<file path="src/rtl/usb_pkg.sv">
// Shared USB types for the host-side transaction sequencers.
package usb_pkg;

   typedef enum logic [3:0] {
      PID_OUT   = 4'b0001,
      PID_DATA0 = 4'b0011,
      PID_DATA1 = 4'b1011,
      PID_ACK   = 4'b0010,
      PID_NAK   = 4'b1010,
      PID_STALL = 4'b1110
   } pid_t;

   typedef enum logic [1:0] {
      ST_IDLE,
      ST_TOKEN,
      ST_DATA,
      ST_RESP
   } out_trans_state_t;

endpackage

</file>
<file path="src/rtl/resp_timer.sv">
// Response-wait timer plus NAK / timeout retry counters for out_trans_ctrl.
// Counters saturate at their limit and are cleared only when a transaction starts.
module resp_timer #(
   parameter int TIMEOUT_CYCLES = 256,
   parameter int MAX_TIMEOUTS   = 8,
   parameter int MAX_NAKS       = 8
) (
   input  logic clk_i,
   input  logic rst_ni,
   input  logic cnt_clr_i,
   input  logic tmr_clr_i,
   input  logic tmr_run_i,
   input  logic tmr_hold_i,
   input  logic nak_inc_i,
   input  logic to_inc_i,
   output logic timeout_o,
   output logic nak_last_o,
   output logic to_last_o
);
   localparam int TMR_W = $clog2(TIMEOUT_CYCLES);
   localparam int NAK_W = $clog2(MAX_NAKS + 1);
   localparam int TO_W  = $clog2(MAX_TIMEOUTS + 1);

   logic [TMR_W-1:0] timer_q, timer_d;
   logic [NAK_W-1:0] nak_q, nak_d;
   logic [TO_W-1:0]  to_q, to_d;

   // A packet being decoded keeps the timer pinned at zero.
   always_comb begin
      timer_d = timer_q;
      if (tmr_clr_i) begin
         timer_d = '0;
      end else if (tmr_run_i) begin
         timer_d = tmr_hold_i ? '0 : timer_q + 1'b1;
      end
   end

   always_comb begin
      nak_d = nak_q;
      to_d  = to_q;
      if (cnt_clr_i) begin
         nak_d = '0;
         to_d  = '0;
      end else begin
         if (nak_inc_i && (nak_q != NAK_W'(MAX_NAKS))) nak_d = nak_q + 1'b1;
         if (to_inc_i && (to_q != TO_W'(MAX_TIMEOUTS))) to_d = to_q + 1'b1;
      end
   end

   always_ff @(posedge clk_i or negedge rst_ni) begin
      if (!rst_ni) begin
         timer_q <= '0;
         nak_q   <= '0;
         to_q    <= '0;
      end else begin
         timer_q <= timer_d;
         nak_q   <= nak_d;
         to_q    <= to_d;
      end
   end

   assign timeout_o  = tmr_run_i && !tmr_hold_i && (timer_q == TMR_W'(TIMEOUT_CYCLES - 1));
   assign nak_last_o = (nak_q == NAK_W'(MAX_NAKS - 1));
   assign to_last_o  = (to_q == TO_W'(MAX_TIMEOUTS - 1));

endmodule

</file>
<file path="src/rtl/out_trans_ctrl.sv">
// Host-side USB OUT transaction sequencer with per-endpoint data toggles and retry on NAK/timeout.
// Define OUT_TRANS_STALL_EN to end a transaction on STALL; otherwise STALL is treated as silence.
module out_trans_ctrl
   import usb_pkg::*;
#(
   parameter  int NUM_EP         = 16,
   parameter  int TIMEOUT_CYCLES = 256,
   parameter  int MAX_TIMEOUTS   = 8,
   parameter  int MAX_NAKS       = 8,
   localparam int EP_W           = (NUM_EP > 1) ? $clog2(NUM_EP) : 1
) (
   input  logic            clock,
   input  logic            reset_n,
   input  logic            start,
   input  logic [EP_W-1:0] endp,
   input  logic            toggle_clr,
   output logic            done,
   output logic            success,
   output logic            failure,
   output logic            stalled,
   input  logic            sent,
   output logic            send_OUT,
   output logic            send_DATA,
   output logic            data_pid,
   output logic [EP_W-1:0] tx_endp,
   input  logic            rec_start,
   input  logic            rec_ACK,
   input  logic            rec_NAK,
   input  logic            rec_STALL
);
   out_trans_state_t state_q, state_d;
   logic [NUM_EP-1:0] toggle_q, toggle_d;
   logic [EP_W-1:0]   tx_endp_q, tx_endp_d;
   logic send_out_q, send_out_d, send_data_q, send_data_d, data_pid_q, data_pid_d;
   logic done_q, done_d, success_q, success_d, failure_q, failure_d, stalled_q, stalled_d;
   logic in_resp, stall_in, ack_ev, stall_ev, nak_ev, to_ev, fail_ev, retry_ev;
   logic timeout_hit, nak_last, to_last;

`ifdef OUT_TRANS_STALL_EN
   assign stall_in = rec_STALL;
`else
   logic unused_stall;
   assign unused_stall = rec_STALL;
   assign stall_in     = 1'b0;
`endif

   // Same-cycle handshake priority: ACK > STALL > NAK > timeout.
   assign in_resp  = (state_q == ST_RESP);
   assign ack_ev   = in_resp && rec_ACK;
   assign stall_ev = in_resp && !rec_ACK && stall_in;
   assign nak_ev   = in_resp && !rec_ACK && !stall_in && rec_NAK;
   assign to_ev    = timeout_hit && !rec_ACK && !stall_in && !rec_NAK;
   assign fail_ev  = (nak_ev && nak_last) || (to_ev && to_last);
   assign retry_ev = (nak_ev && !nak_last) || (to_ev && !to_last);

   resp_timer #(
      .TIMEOUT_CYCLES(TIMEOUT_CYCLES),
      .MAX_TIMEOUTS  (MAX_TIMEOUTS),
      .MAX_NAKS      (MAX_NAKS)
   ) u_resp_timer (
      .clk_i     (clock),
      .rst_ni    (reset_n),
      .cnt_clr_i ((state_q == ST_IDLE) && start),
      .tmr_clr_i ((state_q == ST_DATA) && sent),
      .tmr_run_i (in_resp),
      .tmr_hold_i(rec_start),
      .nak_inc_i (nak_ev),
      .to_inc_i  (to_ev),
      .timeout_o (timeout_hit),
      .nak_last_o(nak_last),
      .to_last_o (to_last)
   );

   always_ff @(posedge clock or negedge reset_n) begin
      if (!reset_n) state_q <= ST_IDLE;
      else          state_q <= state_d;
   end

   always_comb begin
      state_d = state_q;
      case (state_q)
         ST_IDLE:  if (start) state_d = ST_TOKEN;
         ST_TOKEN: if (sent)  state_d = ST_DATA;
         ST_DATA:  if (sent)  state_d = ST_RESP;
         ST_RESP: begin
            if (ack_ev || stall_ev || fail_ev) state_d = ST_IDLE;
            else if (retry_ev)                 state_d = ST_TOKEN;
         end
         default:  state_d = ST_IDLE;
      endcase
   end

   always_comb begin
      send_out_d  = 1'b0;
      send_data_d = 1'b0;
      done_d      = 1'b0;
      success_d   = 1'b0;
      failure_d   = 1'b0;
      stalled_d   = 1'b0;
      data_pid_d  = data_pid_q;
      tx_endp_d   = tx_endp_q;
      case (state_q)
         ST_IDLE: begin
            if (start) begin
               send_out_d = 1'b1;
               tx_endp_d  = endp;
            end
         end
         ST_TOKEN: begin
            if (sent) begin
               send_data_d = 1'b1;
               data_pid_d  = toggle_q[tx_endp_q];
            end
         end
         ST_RESP: begin
            send_out_d = retry_ev;
            done_d     = ack_ev || stall_ev || fail_ev;
            success_d  = ack_ev;
            failure_d  = stall_ev || fail_ev;
            stalled_d  = stall_ev;
         end
         default: ;
      endcase
   end

   // A clear request overrides an ACK flip arriving in the same cycle.
   always_comb begin
      toggle_d = toggle_q;
      if (toggle_clr)  toggle_d = '0;
      else if (ack_ev) toggle_d[tx_endp_q] = ~toggle_q[tx_endp_q];
   end

   always_ff @(posedge clock or negedge reset_n) begin
      if (!reset_n) begin
         toggle_q    <= '0;
         tx_endp_q   <= '0;
         send_out_q  <= 1'b0;
         send_data_q <= 1'b0;
         data_pid_q  <= 1'b0;
         done_q      <= 1'b0;
         success_q   <= 1'b0;
         failure_q   <= 1'b0;
         stalled_q   <= 1'b0;
      end else begin
         toggle_q    <= toggle_d;
         tx_endp_q   <= tx_endp_d;
         send_out_q  <= send_out_d;
         send_data_q <= send_data_d;
         data_pid_q  <= data_pid_d;
         done_q      <= done_d;
         success_q   <= success_d;
         failure_q   <= failure_d;
         stalled_q   <= stalled_d;
      end
   end

   assign send_OUT  = send_out_q;
   assign send_DATA = send_data_q;
   assign data_pid  = data_pid_q;
   assign tx_endp   = tx_endp_q;
   assign done      = done_q;
   assign success   = success_q;
   assign failure   = failure_q;
   assign stalled   = stalled_q;

endmodule

</file>
<file path="config.mk">
export PLATFORM = asap7
export DESIGN_NAME = out_trans_ctrl
export DESIGN_NICKNAME = d
export VERILOG_FILES = /design/src/rtl/usb_pkg.sv /design/src/rtl/resp_timer.sv /design/src/rtl/out_trans_ctrl.sv
export SDC_FILE = /design/constraint.sdc
export NUM_CORES = 1
export LEC_CHECK = 0
export BUFFER_PORTS_ARGS = -buffer_cell BUFx2_ASAP7_75t_R
export CORE_MARGIN = 2
export CORE_UTILIZATION = 45
export CORNER = BC
export DETAILED_ROUTE_END_ITERATION = 8
export SYNTH_ARGS = -nofsm -noshare
export SYNTH_HDL_FRONTEND = slang
export SYNTH_HIERARCHICAL = 1
export SYNTH_MINIMUM_KEEP_SIZE = 0
export SYNTH_SLANG_ARGS = --single-unit
</file>
<file path="constraint.sdc">
# times in ps, capacitances in fF
create_clock -name clock -period 510 [get_ports clock]
set_input_delay 25.5 -clock clock [delete_from_list [all_inputs] [get_ports clock]]
set_output_delay 25.5 -clock clock [all_outputs]
set_load 2 [all_outputs]
</file>
* Word-level counts from Yosys, hierarchy flattened
Cells that the tools add are included.
Storage, ports and cells: bits in writable memories 0, bits in latches 0, memories kept 0, register bits 44, logic and storage cells 89, bits in read-only memories 0
Operators by class: add/sub/neg operators 3, muxes and demuxes 27, shifts and indexed selects 0, magnitude comparators 2, reduce and logical (&&, ||, !) cells 32, bitwise operators 1, div/mod/pow operators 0, eq/ne operators 12, multipliers 0
Operators by type and width (number):
- 2-to-1 mux 16 bit | 2
- 2-to-1 mux 8 bit | 3
- bitwise mux 16 bit | 1
- logical AND 1 bit | 16
- 2-to-1 mux 4 bit | 4
- 2-to-1 mux 2 bit | 5
- adder 4 x 1 -> 4 bit (second input constant) | 2
- adder 8 x 1 -> 8 bit (second input constant) | 1
- == test 4 x 3 -> 1 bit (second input constant) | 2
- == test 8 bit (second input constant) | 1
- 2-to-1 mux 1 bit | 8
- inequality test 4 bit (second input constant) | 2
- case mux 2 bit (4 select lines) | 1
- nonzero test 2 bit | 4
- inequality test 2 bit (second input constant) | 3
- zero test 1 bit | 5
- less-than comparator 4 x 5 -> 1 bit (second input constant) | 1
- binary-select mux 1 bit (select 4 bit) | 1
- demux 1 bit (select 4 bit) | 1
- == test 2 bit (second input constant) | 2
- >= comparator 4 x 1 -> 1 bit (second input constant) | 1
- AND reduction 2 bit | 2
- AND reduction 4 bit | 1
- logical OR 1 bit | 3
- other kinds (5) | 5

* Logic depth before layout (Yosys ltp)
word-level depth 10, depth in mapped cells 11, depth with buffers taken out 10

* By module
Netlist, hierarchy kept.
Modules (own cells, without submodules):
- out_trans_ctrl | instances 1, area each 25.005 um^2, cells an instance 177, sequential area each 10.614 um^2
- resp_timer | instances 1, area each 12.101 um^2, cells an instance 78, sequential area each 6.065 um^2

* Worst setup path after synthesis
No wires, ideal clock.
path kind reg-to-reg, from reg state_q[0], to reg u_resp_timer.to_q[3], period minus slack after synthesis 278.0 ps, setup time 14.6 ps, arrival time 263.4 ps, required time 495.4 ps, cell stages (with the launch flop) 12, slack 232.0 ps, path through DFFASRHQNx1 > BUFx6f > NOR2x2 > INVx1 > OR4x1 > OR4x2 > INVx1 > AND3x1 > INVx1 > OR4x1 > XOR2x2 > AND2x2
On the way: cells in the longest elaborated chain, start to end 7, elaborated cells between the ends (all ways) 10, classes of those cells 1 x eq/ne; 1 x mux; 8 x reduce/logical
Ends and longest elaborated chain:
- from (decl) | line out_trans_ctrl.sv:31 | out_trans_state_t state_q, state_d;
- from (signal assigned) | line out_trans_ctrl.sv:76 | else state_q <= state_d;
- == test 2 bit | line out_trans_ctrl.sv:48 | assign in_resp = (state_q == ST_RESP);
- named net in_resp | line out_trans_ctrl.sv:36 | logic in_resp, stall_in, ack_ev, stall_ev, nak_ev, to_ev, fail_ev, retry_ev;
- logical AND 1 bit (2 in a row) | line resp_timer.sv:62 | assign timeout_o = tmr_run_i && !tmr_hold_i && (timer_q == TMR_W'(TIMEOUT_CYCLES - 1));
- named net timeout_hit | line out_trans_ctrl.sv:37 | logic timeout_hit, nak_last, to_last;
- logical AND 1 bit (2 in a row) | line out_trans_ctrl.sv:52 | assign to_ev = timeout_hit && !rec_ACK && !stall_in && !rec_NAK;
- named net to_ev | line out_trans_ctrl.sv:36
- logical AND 1 bit | line resp_timer.sv:46 | if (to_inc_i && (to_q != TO_W'(MAX_TIMEOUTS))) to_d = to_q + 1'b1;
- nonzero test 2 bit (no source line)
- to (signal assigned) | line resp_timer.sv:58 | to_q <= to_d;
- to (decl) | line resp_timer.sv:26 | logic [TO_W-1:0] to_q, to_d;
The timed path passes the listed nets, and every way through them passes these cells. A chain may end at the register's enable or synchronous reset.

* Worst setup path after layout
Same ends and word-level chain as after synthesis.

==> results_dict.tcl <==
set metrics [dict create \
    clock_path_buffers 2 \
    grt_max_degree 45 \
    viasPerCell 6.27 \
    synth_top_area_frac 0.450 \
    cts_max_level 2 \
    crit_slowest_cell "DFFASRHQNx1" \
    drtIter0Drc 96 \
    drive_gt1_frac 0.330 \
    hold_path_class "primary input to flip-flop" \
    avgSynthCellArea_sq_um 0.146 \
    yosysSeqAreaShare 0.450 \
    holdBufCountCts 5 \
    nFillCells 440 \
    place_hpwl_um 470 \
    ir_drop_mv 2.99 \
    end_kind "flip-flop" \
    grt_pass1_wl_um 1050 \
    yosys.area.top_type "DFFASRHQNx1" \
    setup_viol 0 \
    dr_wl_m3_um 308 \
    path_max_fanout 10 \
    skew_ps 4.70 \
    insertion_delay_ps 42 \
    die_w_um 13.1 \
    dr_wl_m4_um 48 \
    fin_setup_tns_ps 0 \
    r2r_setup_slack_ps 192 \
    cts-root-buf "BUFx2" \
    totalWireLength_um 641 \
    grt_pass1_vias 2253 \
    top_layer "M5" \
    dp_cells 374 \
    rows 33 \
    fin_crit_ps 318 \
    numCtsBuffers 5 \
    wirelength_m2_um 265 \
    outcome "completed" \
    clkPwrFrac 0.192 \
    globalplace.congestion 0.561 \
    p_int_uw 269 \
    sw_frac_of_total 0.438 \
    path_class "flip-flop to flip-flop" \
    cts_resized 0 \
    maxCapViolCount 0 \
    core_sq_um 80.4 \
    num-nets-final 333 \
    ant_nets 0 \
    clk_pin_slew_worst_paths_ps 31 \
    cts_tree "done" \
    syn2layout_area_growth_pct 14.5 \
    clock.fmax_mhz 3140 \
    hold_viol 0 \
    cp.arrival_ps 347 \
    cts_setup_buffers 0 \
    drc 0 \
    ys_top_cells_by_area "DFFASRHQNx1, OA211x2, NAND2x1" \
    reg2reg_from "state_q[0]$_DFFE_PN0P_" \
    critical_path_required_ps 539 \
    diodes 0 \
    vias 2427 \
    async_flop_share 1.00 \
    first_pass_iters 3 \
    die_h_um 13.1 \
    p_leak_uw 0.0201 \
    power_switching_uw 210 \
    slew_violations 0 \
    hp-start "endp[2]" \
    ys_types 33 \
    fin_crit_sh 0.624 \
    synth_ff_type "DFFASRHQNx1" \
    io_pins 24 \
    wl_per_cell_um 1.66 \
    critPathMaxStageDelay_ps 73 \
    pwr-share-seq 0.360 \
    crit_start "state_q[0]$_DFFE_PN0P_" \
    combinationalPowerShare 0.448 \
    worst_slew_pin_slew_ps 143 \
    slew_headroom 0.552 \
    synthCells 255 \
    final_cell_mix "DFFASRHQNx1, TIEHIx1, BUFx2" \
    p_per_area_nw_per_um2 11300 \
    start_util 0.462 \
    track_usage 0.0475 \
    ys_warn_count 33 \
    crit_top_cell "INVx1" \
    cp-start-kind "flip-flop" \
    ys_ff_latch 44 \
    grt_overflow 0 \
    crit_chain "NOR2x2 > INVx1 > OR4x1 > OR4x2 > INVx1 > AND3x1 > INVx1 > OR4x1 > XOR2x2 > AND2x2" \
    rsz0062_at_grt "false" \
    cts_sinks 44 \
    synth_area_sq_um 37.1 \
    instances_no_fill 387 \
    dieArea_sq_um 171 \
    whs_ps 5.86 \
    port_buffers 21 \
]
==> final timing paths <==
kind | endpoint | cells past startpoint
max in group asynchronous | toggle_q[10]$_DFFE_PN0P_ | 1
min in group asynchronous | toggle_q[15]$_DFFE_PN0P_ | 1
worst min register to register | u_resp_timer/timer_q[5]$_DFFE_PN0P_ | 2
worst max register to register | u_resp_timer/to_q[3]$_DFFE_PN0P_ | 10
worst min-delay path | tx_endp[2]$_DFFE_PN0P_ | 3
worst max-delay path | u_resp_timer/to_q[3]$_DFFE_PN0P_ | 10
==> power by group through the flow <==
| stage | Combinational (uW) | Sequential [uW] | Clock, uW |
|---|---|---|---|
| global route | 227 | 176 | 96.9 |
| finish | 215 | 172 | 91.8 |
| floorplan | 228 | 147 | 0 |
| detailed placement | 214 | 176 | 0 |
| CTS | 215 | 173 | 92.8 |
| global placement | 213 | 176 | 0 |
==> sequential cells by signal (all words and copies together) (netlist names) <==
register	cells
toggle_q	16
u_resp_timer/timer_q	8
tx_endp	4
u_resp_timer/nak_q	4
u_resp_timer/to_q	4
state_q	2
data_pid	1
done	1
failure	1
send_DATA	1
send_OUT	1
success	1
==> cells by family (layout without fill, tap and decap cells) <==
family / after synthesis / after routing / share of synthesized area
flip-flops: 44 / 44 / 0.450
AND/OR/NAND/NOR: 105 / 105 / 0.263
buffers and inverters: 39 / 63 / 0.0699
XOR/XNOR: 4 / 4 / 0.0173
other: 3 / 45 / 0.00354
AO/OA/AOI/OAI: 60 / 60 / 0.197
==> per-layer routing <==
metal  track usage  up-vias
M7               0        -
M6               0        0
M5          0.0126        0
M4          0.0186       19
M3          0.0922       86
M2           0.109     1368
M1               -      954
==> layout make-up <==
class | count | area [sq um] | share of cell area
timing repair buffer | 26 | 1.90 | 0.0446
tie | 45 | 1.97 | 0.0463
tap | 66 | 1.92 | 0.0453
sequential | 44 | 16.7 | 0.393
multi-input combinational | 169 | 17.7 | 0.417
inverter | 29 | 1.31 | 0.0309
clock buffer | 8 | 1.01 | 0.0237
==> cells in the mapped netlist (5+ instances only) <==
| cell type | instances |
|---|---|
| AOI21x1 | 7 |
| OA21x2 | 7 |
| DFFASRHQNx1 | 44 |
| AO21x1 | 9 |
| OR2x2 | 18 |
| INVx1 | 27 |
| NAND2x1 | 26 |
| OR4x1 | 10 |
| AND3x1 | 15 |
| BUFx6f | 5 |
| AND2x2 | 7 |
| NOR2x1 | 14 |
| OA211x2 | 22 |
| OAI21x1 | 7 |
==> worst max-delay path, delay by kind of cell, from the launching register on <==
family                 cells  cell delay, ps
AND/OR/NAND/NOR            6             163
flip-flops                 1              73
buffers and inverters      3              40
XOR/XNOR                   1              26
==> through the flow <==
step	cell area, sq um	setup slack (ps)	utilization	power (uW)
floorplan	38.9	232	-	375
global placement	41.1	199	0.512	388
detailed placement	41.1	199	0.512	389
CTS	42.5	194	0.529	481
global route	42.5	183	0.529	499
finish	42.5	192	0.529	478
Power figures use the tool's default switching activity.
